## config.mk

```make
export PLATFORM = asap7
export DESIGN_NAME = bcd_counter_flat
export DESIGN_NICKNAME = d
export VERILOG_FILES = /design/src/rtl/bcd_pkg.sv /design/src/rtl/bcd_counter_if.sv /design/src/rtl/bcd_digit.sv /design/src/rtl/bcd_counter.sv /design/src/flat_wrapper.sv
export SDC_FILE = /design/constraint.sdc
export NUM_CORES = 1
export LEC_CHECK = 0
export BUFFER_PORTS_ARGS = -buffer_cell BUFx2_ASAP7_75t_R
export CORE_ASPECT_RATIO = 0.8
export CORE_MARGIN = 1
export CORE_UTILIZATION = 35
export CORNER = BC
export CTS_BUF_LIST = BUFx2_ASAP7_75t_R BUFx4_ASAP7_75t_R BUFx8_ASAP7_75t_R
export DETAILED_ROUTE_END_ITERATION = 8
export GPL_ROUTABILITY_DRIVEN = 0
export SLEW_MARGIN = 5
export SYNTH_ARGS = -nofsm -noshare
export SYNTH_HDL_FRONTEND = slang
export SYNTH_HIERARCHICAL = 1
export SYNTH_MINIMUM_KEEP_SIZE = 0
export SYNTH_SLANG_ARGS = --single-unit
```

## constraint.sdc

```tcl
# times in ps, capacitances in fF
create_clock -name clk -period 460 [get_ports clk]
set_input_delay 23 -clock clk [delete_from_list [all_inputs] [get_ports clk]]
set_output_delay 23 -clock clk [all_outputs]
set_load 2 [all_outputs]
```

## src/rtl/bcd_pkg.sv

```systemverilog
// Shared types, constants and helpers for the BCD decade counter.
//   bcd_digit_t : one 4-bit BCD digit
//   BCD_MAX/MIN : digit range limits
//   bcd_valid() : 1 when a nibble is a legal BCD digit (0..9)
package bcd_pkg;

  localparam int unsigned BCD_W = 4;

  typedef logic [BCD_W-1:0] bcd_digit_t;

  localparam bcd_digit_t BCD_MAX = 4'd9;
  localparam bcd_digit_t BCD_MIN = 4'd0;

  function automatic logic bcd_valid(input bcd_digit_t d);
    return (d <= BCD_MAX);
  endfunction

endpackage

```

## src/rtl/bcd_counter_if.sv

```systemverilog
// Control/data bundle between a counter user (master) and bcd_counter (slave).
//   en, up, load, load_val : master -> counter controls and load payload
//   q, upd, tc, load_err   : counter -> master value and status
//   tc is combinational; the rest of the counter outputs are registered.
interface bcd_counter_if
  import bcd_pkg::*;
#(
  parameter int unsigned DIGITS = 2
);

  localparam int unsigned W = BCD_W * DIGITS;

  logic         en;
  logic         up;
  logic         load;
  logic [W-1:0] load_val;
  logic [W-1:0] q;
  logic         upd;
  logic         tc;
  logic         load_err;

  modport master (
    output en, up, load, load_val,
    input  q, upd, tc, load_err
  );

  modport slave (
    input  en, up, load, load_val,
    output q, upd, tc, load_err
  );

endinterface

```

## src/rtl/bcd_digit.sv

```systemverilog
// One decade stage of the BCD counter.
//   clk, rst_n  : clock, synchronous active-low reset
//   cin_i       : step request (all lower digits at terminal and counting)
//   up_i        : direction, 1 = up, 0 = down
//   load_i      : accepted parallel load (already validated by the top)
//   ld_digit_i  : digit value to load
//   digit_o     : registered digit value
//   term_o      : digit sits at the terminal value for the current direction
//   cout_o      : step request for the next digit (term_o & cin_i)
module bcd_digit
  import bcd_pkg::*;
(
  input  logic       clk,
  input  logic       rst_n,
  input  logic       cin_i,
  input  logic       up_i,
  input  logic       load_i,
  input  bcd_digit_t ld_digit_i,
  output bcd_digit_t digit_o,
  output logic       term_o,
  output logic       cout_o
);

  bcd_digit_t digit_q;
  bcd_digit_t digit_d;

  assign term_o  = up_i ? (digit_q == BCD_MAX) : (digit_q == BCD_MIN);
  assign cout_o  = cin_i & term_o;
  assign digit_o = digit_q;

  // Next digit: load has priority over stepping; wrap at the terminal value.
  always_comb begin
    digit_d = digit_q;
    if (load_i) begin
      digit_d = ld_digit_i;
    end else if (cin_i) begin
      if (up_i) begin
        digit_d = (digit_q == BCD_MAX) ? BCD_MIN : digit_q + 4'd1;
      end else begin
        digit_d = (digit_q == BCD_MIN) ? BCD_MAX : digit_q - 4'd1;
      end
    end
  end

  always_ff @(posedge clk) begin
    if (!rst_n) begin
      digit_q <= BCD_MIN;
    end else begin
      digit_q <= digit_d;
    end
  end

endmodule

```

## src/rtl/bcd_counter.sv

```systemverilog
// Multi-digit BCD decade counter with enable, validated parallel load and
// optional down-counting.
//   clk, rst_n : clock, synchronous active-low reset
//   bus        : bcd_counter_if.slave (en, up, load, load_val -> q, upd, tc, load_err)
// Optional feature macro: BCD_COUNTER_DOWN_EN builds down-count support and
// makes bus.up select the direction; without it the counter is up-only.
module bcd_counter
  import bcd_pkg::*;
#(
  parameter int unsigned DIGITS = 2
)(
  input  logic          clk,
  input  logic          rst_n,
  bcd_counter_if.slave  bus
);

  logic              dir_up;
  logic              load_ok;
  logic              load_acc;
  logic [DIGITS:0]   carry;
  logic [DIGITS-1:0] term;
  logic              upd_q;
  logic              upd_d;
  logic              load_err_q;
  logic              load_err_d;
  logic              unused_carry;

`ifdef BCD_COUNTER_DOWN_EN
  assign dir_up = bus.up;
`else
  logic unused_up;
  assign dir_up    = 1'b1;
  assign unused_up = bus.up;
`endif

  // A load is only taken when every nibble is legal BCD.
  always_comb begin
    load_ok = 1'b1;
    for (int unsigned i = 0; i < DIGITS; i++) begin
      if (!bcd_valid(bus.load_val[i*BCD_W +: BCD_W])) begin
        load_ok = 1'b0;
      end
    end
  end

  assign load_acc = bus.load & load_ok;

  // en is ignored whenever load is high, even for a rejected load.
  assign carry[0]     = bus.en & ~bus.load;
  assign unused_carry = carry[DIGITS];

  for (genvar g = 0; g < DIGITS; g++) begin : g_digit
    bcd_digit u_digit (
      .clk        (clk),
      .rst_n      (rst_n),
      .cin_i      (carry[g]),
      .up_i       (dir_up),
      .load_i     (load_acc),
      .ld_digit_i (bus.load_val[g*BCD_W +: BCD_W]),
      .digit_o    (bus.q[g*BCD_W +: BCD_W]),
      .term_o     (term[g]),
      .cout_o     (carry[g+1])
    );
  end

  assign bus.tc = bus.en & (&term);

  // Status strobes, aligned with the q update they describe.
  always_comb begin
    upd_d      = 1'b0;
    load_err_d = 1'b0;
    if (bus.load) begin
      upd_d      = load_ok;
      load_err_d = ~load_ok;
    end else if (bus.en) begin
      upd_d = 1'b1;
    end
  end

  always_ff @(posedge clk) begin
    if (!rst_n) begin
      upd_q      <= 1'b0;
      load_err_q <= 1'b0;
    end else begin
      upd_q      <= upd_d;
      load_err_q <= load_err_d;
    end
  end

  assign bus.upd      = upd_q;
  assign bus.load_err = load_err_q;

endmodule

```

## src/flat_wrapper.sv

```systemverilog
// flat-port wrapper written by rule: the top's interface ports become plain ports
module bcd_counter_flat import bcd_pkg::*;
#(
  parameter int unsigned DIGITS = 2
)
  (clk, rst_n, bus_en, bus_up, bus_load, bus_load_val, bus_q, bus_upd, bus_tc, bus_load_err);
  bcd_counter_if #(.DIGITS(DIGITS)) bus_i ();
  input  logic clk;
  input  logic rst_n;
  input wire logic [$bits(bus_i.en)-1:0] bus_en;
  input wire logic [$bits(bus_i.up)-1:0] bus_up;
  input wire logic [$bits(bus_i.load)-1:0] bus_load;
  input wire logic [$bits(bus_i.load_val)-1:0] bus_load_val;
  output wire logic [$bits(bus_i.q)-1:0] bus_q;
  output wire logic [$bits(bus_i.upd)-1:0] bus_upd;
  output wire logic [$bits(bus_i.tc)-1:0] bus_tc;
  output wire logic [$bits(bus_i.load_err)-1:0] bus_load_err;
  assign bus_i.en = bus_en;
  assign bus_i.up = bus_up;
  assign bus_i.load = bus_load;
  assign bus_i.load_val = bus_load_val;
  assign bus_q = bus_i.q;
  assign bus_upd = bus_i.upd;
  assign bus_tc = bus_i.tc;
  assign bus_load_err = bus_i.load_err;
  bcd_counter #(.DIGITS(DIGITS)) u_core (.clk(clk), .rst_n(rst_n), .bus(bus_i));
endmodule
```

# Yosys cells after proc, flatten, opt, wreduce, memory -nomap -nowiden
# Index checks and enable logic that the tools add are counted.
# W data, S select, Z words.
[op_classes] n_mux=10 addsub=2 n_eq_ne=2 reduce_logical=4 bitwise_logic=6 n_lt_le_gt_ge=2
[ops] operator="$mux W4" count=6
[ops] operator="$add A4 B1 Y4 const B" count=2
[ops] operator="$eq A4 B4 Y1 const B" count=2
[ops] operator="$le A4 B4 Y1 const B" count=2
[ops] operator="$and A1 B1 Y1" count=4
[ops] operator="$mux W1" count=4
[ops] operator="$reduce_and A2 Y1" count=2
[ops] operator="$reduce_bool A2 Y1" count=2
[ops] operator="$not A1 Y1" count=2
[word_totals] ff_bits=10 out_inout_bits=11 word_cells=30 in_bits=13

# Depth between registers and ports, before layout
# Gate-level depths: netlist of the first run.
[depth] depth_word=5 ltp_mapped=10 ltp_nobuf=8

# Hierarchy
# Netlist of the first run, hierarchy kept.
[by_module_without_submodules] module="bcd_digit" cells_each=55 seq_area_each_um2=1.166 area_each_um2=5.861 instances=2
[by_module_without_submodules] module="bcd_counter" cells_each=14 seq_area_each_um2=0.583 area_each_um2=1.545 instances=1

# Worst setup path after synthesis of the first run
# Ideal clock, no wire load.
[synth_path] path_type="register to register" startpoint="reg u_core.g_digit[0].u_digit.digit_q[3]" endpoint="reg u_core.g_digit[1].u_digit.digit_q[2]" t_arrival_ps=183.6 n_path_buf=1 required_time_ps=444.6 setup_time_ps=15.4 slack_ps=261.1 period_less_slack_ps=198.9 stages_incl_launch_ff=9 cell_sequence="DFFHQNx1 -> INVx1 -> AND3x1 -> OA211x2 -> BUFx3 -> AND2x2 -> AND2x2 -> OA21x2 -> AO32x1"
[synth_between] elab_chain_len=3
[synth_lines] item="start: declaration" line="bcd_digit.sv:24" rtl="bcd_digit_t digit_q;"
[synth_lines] item="start signal: assignment" line="bcd_digit.sv:49" rtl="digit_q <= digit_d;"
[synth_lines] item="$eq A4 B4 Y1" line="bcd_digit.sv:27" rtl="assign term_o = up_i ? (digit_q == BCD_MAX) : (digit_q == BCD_MIN);"
[synth_lines] item="via u_core.term[0]" line="bcd_counter.sv:21" rtl="logic [DIGITS-1:0] term;"
[synth_lines] item="$and A1 B1 Y1" line="bcd_digit.sv:28" rtl="assign cout_o = cin_i & term_o;"
[synth_lines] item="via u_core.carry[1]" line="bcd_counter.sv:20" rtl="logic [DIGITS:0] carry;"
[synth_lines] item="$reduce_bool A2 Y1 (no line)"
[synth_lines] item="end signal: assignment" line="bcd_digit.sv:49"
[synth_lines] item="end: declaration" line="bcd_digit.sv:24"
# The timed path passes the listed nets, and every way through them passes these cells.
# A chain may end at the register's enable or synchronous reset.

# Worst setup path in the final report of the first run
[layout_path] startpoint="reg u_core.g_digit[0].u_digit.digit_q[0]" endpoint="out bus_tc"
[layout_between] elab_chain_len=3
[layout_lines] item="$eq A4 B4 Y1" line="bcd_digit.sv:27"
[layout_lines] item="via u_core.term[0]" line="bcd_counter.sv:21"
[layout_lines] item="$reduce_and A2 Y1" line="bcd_counter.sv:66" rtl="assign bus.tc = bus.en & (&term);"
[layout_lines] item="$and A1 B1 Y1" line="bcd_counter.sv:66"
[layout_lines] item="end: declaration" line="flat_wrapper.sv:16" rtl="output wire logic [$bits(bus_i.tc)-1:0] bus_tc;"
# The timed path passes the listed nets, and every way through them passes these cells.

==> results of run 1 <==
stage by stage:
step,total power [mW],utilization [%],hold WS [ps],instances
after floorplan,0.0770,-,22.5,134
after global placement,0.0808,42.2,37.1,186
after detailed placement,0.0811,42.2,37.0,186
after CTS,0.111,43.3,3.72,190
after global routing,0.115,43.3,3.01,190
final,0.111,43.3,3.92,190
layout make-up:
type | count | area, sq um
flip-flops and latches | 10 | 2.92
multi-input cells | 83 | 8.40
fillers | 227 | 20.8
inverters | 19 | 0.889
tie cells | 12 | 0.525
clock buffers | 4 | 0.394
repair buffers | 22 | 1.60
well taps | 40 | 1.17
power breakdown:
group	internal [mW]	total [mW]	switching, mW
Combinational	0.0217	0.0387	0.0170
Sequential	0.0363	0.0415	0.00514
Clock	0.0184	0.0304	0.0120
Total	0.0765	0.111	0.0341
registers in the layout (all words and copies together) (netlist names):
name,count
u_core/bus.load_err,1
u_core/bus.upd,1
u_core/g_digit.u_digit/digit_o,8
worst paths after layout:
check	endpoint	slack, ps
hold reg to reg	u_core/g_digit[1].u_digit/digit_o[2]	68
hold / removal	u_core/bus.load_err	4
setup / recovery	bus_tc	254
setup reg to reg	u_core/g_digit[1].u_digit/digit_o[3]	260
metal layers:
layer,routed length [um],track usage (%),vias to the layer above
M7,0,0,-
M6,0,0,0
M1,-,-,455
M4,22,2.39,20
M2,104,11.6,570
M5,12,1.48,0
M3,115,8.88,49
worst max-delay path: stages, from the launching register on:
cell and delay, ps:
DFFHQNx1 62, INVx1 18, AND3x1 19, OA211x2 20, AND3x1 18, BUFx2 15
cells in the final DEF (no fill, tap or decap), types with 2 or more instances in the layout:
cell and count:
BUFx2 25, AO21x1 16, INVx1 15, AND3x1 12, TIEHIx1 12, DFFHQNx1 10
AND2x2 8, OR3x1 6, NOR2x1 6, OA21x2 5, INVx2 4, XNOR2x2 4
AND4x1 4, OR4x1 4, NAND2x1 3, OAI21x1 2, OA211x2 2, XNOR2x1 2
AOI211x1 2, AO22x1 2, AO32x1 2, AO21x2 2
==> flow_summary.yaml, run 1 <==
cts:
  clk_latency_ps: 29
  h-tree-depth: 1
  cts_tree: "done"
  cts_hold_buffers: 0
  clk_path_buf_depth: 2
  postCtsSetupRepairBufs: 0
  clock-sinks: 10
  cts_inserted_buffers: 3
  root_buffer: "BUFx2"
  cts_resized: 0
  clk_pin_slew_ps: 15
sta:
  clock-skew-final_ps: 1.58
  setup_viol: 0
  hold_viol: 0
  fin_ws_ps: 254
  tightest_slew_ps: 64.3
  setup-tns-final_ps: 0
  rsz0062_at_grt: "false"
  post-route-min-period_ps: 206
  fin_crit_sh_pct: 44.7
  slew_headroom_pct: 79.9
  finalMaxSlewViolations: 0
  fmax_mhz: 4860
detailed_routing:
  postRouteAntennaNets: 0
  drtIter0Drc: 21
  vias: 1094
  drt-pass1-iter-count: 2
  wl_per_cell_um: 1.34
  via_per_inst: 5.76
  totalWireLength_um: 255
  drc_errors: 0
floorplan:
  core_area_sq_um: 36.7
  dieHeight_um: 7.49
  io_pins: 24
  die_w_um: 8.86
  initial_core_util_pct: 35.9
  die-area_sq_um: 66.3
  rows: 20
global_routing:
  grt_pass1_vias: 1020
  grt_pass1_wl_um: 427
  overflow: 0
  grt_usage_pct: 4.95
  grt_max_degree: 22
setup_path:
  crit_type: "flop to output pin"
  endpoint_kind: "output pin"
  critPathLaunch: "u_core/g_digit[0].u_digit/digit_o[0]"
  reg2reg_depth: 7
  cp.arrival_ps: 183
  cp.required_ps: 437
  cp_max_fo: 9
  r2r-start: "u_core/g_digit[0].u_digit/digit_o[0]"
  startpoint_type: "flop"
yosys:
  yosys_warnings: 35
  synthCells: 123
  avgSynthCellArea_sq_um: 0.107
  netlist_area_sq_um: 13.2
worst_hold_path:
  hold_path.class: "input pin to flop"
  hp-start: "bus_load"
  hold_depth: 2
finish:
  nets: 164
  num_antenna_cells: 0
  final_cell_area_sq_um: 15.9
  layout-drive-gt1-share_pct: 34.7
  syn_to_final_growth_pct: 20.6
placement:
  placed_area_sq_um: 15.5
  dpl.hpwl_um: 207
  port_buffers: 22
  dp_slack_ps: 258
power:
  power_leakage_nw: 9.62
  power_density_nw_per_um2: 6960
  vdd_ir_drop_max_mv: 1.44
run:
  drv_cap: 0
run_status:
  status: "finished, final reports clean"
Note: power is estimated with default switching activity, not from simulation.
==> run 2, diff against run 1 <==
==> constraint.sdc (replaced) <==
# times in ps, capacitances in fF
create_clock -name clk -period 168 [get_ports clk]
set_input_delay 8.4 -clock clk [delete_from_list [all_inputs] [get_ports clk]]
set_output_delay 8.4 -clock clk [all_outputs]
set_load 2 [all_outputs]
==> run 2 against run 1 <==
Effect of this change: sequential power rose to 2.6 times the previous value; die area unchanged; cell count up 5.8%; sequential share of layout area shrank 1.2 points; largest power group is now combinational cells.
==> flow_summary.yaml, run 2 (synthesis results as in run 1) <==
run_status:
  status: "finished, final reports clean"
power:
  sequentialPowerShare_pct: 33.4
  power_leakage_nw: 11.1
  p_int_mw: 0.220
  power_density_nw_per_um2: 18700
  power.total_mw: 0.318
  sw_frac_of_total_pct: 30.9
  p_switching_mw: 0.0982
  clkPwrFrac_pct: 26.5
  power_frac_comb_pct: 40.1
  vdd_ir_drop_max_mv: 3.74
detailed_routing:
  vias: 1082
  drt-pass1-iter-count: 3
  drtIter0Drc: 15
  via_per_inst: 5.38
  postRouteAntennaNets: 0
  drc_errors: 0
  wl_per_cell_um: 1.31
  totalWireLength_um: 263
sta:
  fin_crit_sh_pct: 98.9
  fmax_mhz: 6020
  post-route-min-period_ps: 166
  tightest_slew_ps: 51.5
  finalMaxSlewViolations: 0
  setup_viol: 0
  rsz0062_at_grt: "true"
  slew_headroom_pct: 83.9
  clock-skew-final_ps: 1.57
  hold_viol: 0
worst_hold_path:
  hold_path.class: "input pin to flop"
setup_path:
  worst_path_max_delay_cell: "DFFHQNx1"
  crit_type: "flop to flop"
  reg2reg_to: "u_core/g_digit[1].u_digit/digit_o[3]"
  critPathLaunch: "u_core/g_digit[0].u_digit/digit_o[3]"
  cp.required_ps: 191
  cp.arrival_ps: 189
  cp.depth: 7
  crit_path_end: "u_core/g_digit[1].u_digit/digit_o[3]"
  reg2reg_depth: 7
  r2r-start: "u_core/g_digit[0].u_digit/digit_o[3]"
  endpoint_kind: "flop"
  crit_chain: "INVx2, AND3x1, OA211x2, AND2x4, AND3x1, AND3x1, AO21x2"
  critPathMostFrequentCell: "AND3x1"
  crit_family: "simple AND/OR/NAND/NOR gates"
  worstPathBufferInverterCount: 1
  startpoint_type: "flop"
  max_stage_delay_ps: 44
  reg2reg_slack_ps: 2
  cp_max_fo: 5
finish:
  num_antenna_cells: 0
  filler_cell_count: 227
  largest_reg_flops: 8
  mostFrequentLayoutCells: "BUFx2 (25), AO21x1 (16), AND3x1 (12), TIEHIx1 (12)"
  fin_util_pct: 46.4
  regArea_sq_um: 2.93
  mostFrequentLayoutCell: "BUFx2"
  multi_input_area_sq_um: 8.51
  layout-drive-gt1-share_pct: 42.2
  syn_to_final_growth_pct: 29.3
  nets: 175
cts:
  h-tree-depth: 1
  clk_path_buf_depth: 2
  clk_pin_slew_ps: 15
  cts_tree: "done"
  clock-sinks: 10
  root_buffer: "BUFx2"
  clk_latency_ps: 30
  cts_inserted_buffers: 3
global_routing:
  grt_pass1_vias: 1055
  grt_max_degree: 15
  grt_usage_pct: 5.10
  overflow: 0
  grt_pass1_wl_um: 434
floorplan:
  core_area_sq_um: 36.7
  die-area_sq_um: 66.3
  initial_core_util_pct: 35.9
  rows: 20
  die_w_um: 8.86
  io_pins: 24
  dieHeight_um: 7.49
run:
  drv_cap: 0
placement:
  dpl.hpwl_um: 213
  port_buffers: 22
==> run 2: power by group through the flow <==
stage	Clock [mW]	Combinational (mW)	Sequential [mW]
floorplan	0	0.106	0.106
global placement	0	0.124	0.110
detailed placement	0	0.125	0.110
CTS	0.0848	0.127	0.106
global route	0.0882	0.133	0.107
finish	0.0843	0.128	0.106
==> run 2: what timing repair did <==
item,4_1_cts,5_1_grt
endpoints found under the hold margin,1,0
gates cloned,0,0
hold buffers,1,0
pin swaps,2,6
setup buffers,1,0
gates resized for setup,2,3
setup endpoints to repair,1,5
==> run 2: area by class of cell <==
class	count	share of cell area (%)
multi-input cells	83	50.0
flip-flops and latches	10	17.2
repair buffers	33	15.1
well taps	40	6.84
inverters	19	5.56
tie cells	12	3.08
clock buffers	4	2.31
==> run 2: worst min path at each step <==
stage / startpoint / endpoint / cells after the start
5_1_grt: bus_load_val[7] / u_core/bus.load_err / 4
6_report: bus_load_val[7] / u_core/bus.load_err / 4
3_5_place_dp: bus_load / u_core/bus.load_err / 2
2_1_floorplan: bus_load / u_core/bus.load_err / 1
4_1_cts: bus_load_val[7] / u_core/bus.load_err / 4
3_3_place_gp: bus_load / u_core/bus.load_err / 2
==> run 2: stage by stage <==
| step | cells | instance area [sq um] | setup slack [ps] | hold slack [ps] | setup TNS, ps |
|---|---|---|---|---|---|
| global placement | 196 | 16.5 | -1.19 | 22.7 | -3.02 |
| finish | 201 | 17.0 | 1.90 | 0.995 | 0 |
| detailed placement | 196 | 16.5 | -1.20 | 22.3 | -3.10 |
| floorplan | 134 | 13.7 | -20.4 | 7.86 | -79.6 |
| CTS | 201 | 17.0 | 1.49 | 0.920 | 0 |
| global route | 201 | 17.0 | -2.51 | 0.371 | -5.40 |
==> run 2: per-layer routing <==
layer / track usage, % / vias up / wire length, um
M7: 0 / - / 0
M6: 0 / 0 / 0
M5: 2.45 / 0 / 14
M1: - / 476 / -
M2: 12.3 / 539 / 113
M3: 8.40 / 50 / 109
M4: 2.14 / 17 / 25
==> run 2: worst reg2reg max path: cells and delay by family, from the launching register on <==
kind	cells	stage delay [ps]
AND/OR/NAND/NOR	4	73
flip-flops	1	44
buffers and inverters	1	9
AO/OA/AOI/OAI	2	33
==> run 3, diff against run 2 <==
==> constraint.sdc (replaced) <==
# times in ps, capacitances in fF
create_clock -name clk -period 210 [get_ports clk]
set_input_delay 10.5 -clock clk [delete_from_list [all_inputs] [get_ports clk]]
set_output_delay 10.5 -clock clk [all_outputs]
set_load 2 [all_outputs]
==> run 3 against run 2 <==
Effect of this change: worst setup slack better by 18 ps; largest cell class unchanged; cell count is 2.5% lower; largest power group unchanged; register-to-register slack gained 32 ps; critical endpoint is now bus_tc; critical path depth shrank 2; clock-buffer cell count is the same; first-iteration DRC count increased to 2.8 times the previous value.
==> flow_summary.yaml, run 3 (synthesis results as in run 1) <==
cts:
  root_buffer: "BUFx2"
  clock-sinks: 10
  cts_tree: "done"
  clk_path_buf_depth: 2
  cts_resized: 0
  cts_inserted_buffers: 3
  clk_latency_ps: 29
  h-tree-depth: 1
  clk_pin_slew_ps: 15
sta:
  fmax_mhz: 5260
  slew_headroom_pct: 80.4
  setup_viol: 0
  fin_crit_sh_pct: 90.5
  clock-skew-final_ps: 1.55
  fin_ws_ps: 20.0
  tightest_slew_ps: 62.8
  setup-tns-final_ps: 0
  hold_ws_ps: 3.19
  finalMaxSlewViolations: 0
  rsz0062_at_grt: "false"
  post-route-min-period_ps: 190
  hold_viol: 0
setup_path:
  startpoint_type: "flop"
  crit_type: "flop to output pin"
  cp.depth: 5
  max_stage_delay_ps: 61
  reg2reg_slack_ps: 34
  critPathMostFrequentCell: "AND3x1"
  reg2reg_depth: 7
  crit_chain: "INVx1, AND3x1, OA211x2, AND3x1, BUFx2"
  r2r-start: "u_core/g_digit[0].u_digit/digit_o[3]"
  critPathLaunch: "u_core/g_digit[1].u_digit/digit_o[0]"
  cp.required_ps: 200
  endpoint_kind: "output pin"
  cp_max_fo: 9
  cp.arrival_ps: 179
  worstPathBufferInverterCount: 2
  crit_family: "flip-flops"
  worst_path_max_delay_cell: "DFFHQNx1"
  reg2reg_to: "u_core/g_digit[1].u_digit/digit_o[2]"
finish:
  mostFrequentLayoutCell: "BUFx2"
  instances_no_fill: 196
  mostFrequentLayoutCells: "BUFx2 (26), AO21x1 (16), INVx1 (15)"
  multi_input_area_sq_um: 8.40
  num_antenna_cells: 0
  layout-drive-gt1-share_pct: 37.2
  fin_util_pct: 44.6
  regArea_sq_um: 2.92
  largest_reg_flops: 8
  nets: 170
  syn_to_final_growth_pct: 24.4
  filler_cell_count: 191
detailed_routing:
  vias: 1105
  drtIter0Drc: 42
  via_per_inst: 5.64
  wl_per_cell_um: 1.27
  drt-pass1-iter-count: 2
  totalWireLength_um: 249
  drc_errors: 0
  postRouteAntennaNets: 0
worst_hold_path:
  hold_path.class: "input pin to flop"
  worstHoldEndpoint: "u_core/bus.load_err"
  hp-start: "bus_load_val[7]"
  hold_depth: 4
power:
  vdd_ir_drop_max_mv: 2.99
  power_leakage_nw: 10.2
  power_density_nw_per_um2: 15000
floorplan:
  rows: 20
  dieHeight_um: 7.49
  die_w_um: 8.86
  initial_core_util_pct: 35.9
  core_area_sq_um: 36.7
  die-area_sq_um: 66.3
  io_pins: 24
run_status:
  status: "finished, final reports clean"
run:
  drv_cap: 0
placement:
  port_buffers: 22
  dpl.hpwl_um: 204
  placed_cells: 191
  dp_slack_ps: 30.7
global_routing:
  grt_pass1_vias: 1016
  grt_pass1_wl_um: 421
  grt_max_degree: 16
  grt_usage_pct: 4.80
  overflow: 0
==> run 3: power by group <==
group	total, mW	switching (mW)	internal (mW)	leakage [nW]
registers	0.0860	0.00650	0.0795	1.63
logic	0.0939	0.0426	0.0513	8.32
clock network	0.0669	0.0265	0.0404	0.283
total	0.247	0.0756	0.171	10.2
==> run 3: worst min-delay path: stages <==
cell     delay, ps
BUFx2           12
OAI21x1          6
NAND2x1          5
AND3x1          11
==> run 3: area by class of cell <==
type	count	share of cell area, %
Multi-Input combinational cell	83	51.2
Timing Repair Buffer	28	12.9
Inverter	19	5.42
Tap cell	40	7.11
Sequential cell	10	17.8
Clock buffer	4	2.40
Tie cell	12	3.20
==> run 3: what timing repair did <==
| item | CTS | global route |
|---|---|---|
| setup buffers | 0 | 0 |
| endpoints found under the setup margin | 0 | 0 |
| endpoints found under the hold margin | 1 | 0 |
| hold buffers | 1 | 0 |
==> run 3: layer usage <==
layer	vias to the layer above	routed length (um)	global-route usage [%]
M7	-	0	0
M6	0	0	0
M5	0	11	1.29
M4	19	23	2.51
M3	59	109	8.12
M2	561	106	11.7
M1	466	-	-
==> run 3: worst max path at each step <==
stage / to / slack, ps
3_3_place_gp: u_core/g_digit[1].u_digit/digit_o[3] / 30
3_5_place_dp: u_core/g_digit[1].u_digit/digit_o[3] / 31
6_report: bus_tc / 20
2_1_floorplan: u_core/g_digit[1].u_digit/digit_o[2] / 12
5_1_grt: bus_tc / 12
4_1_cts: bus_tc / 18
==> run 3: stage by stage <==
step                instance area (sq um)  power [mW]
floorplan                            13.7       0.169
global placement                     15.9       0.181
detailed placement                   15.9       0.182
CTS                                  16.4       0.248
global route                         16.4       0.255
finish                               16.4       0.247
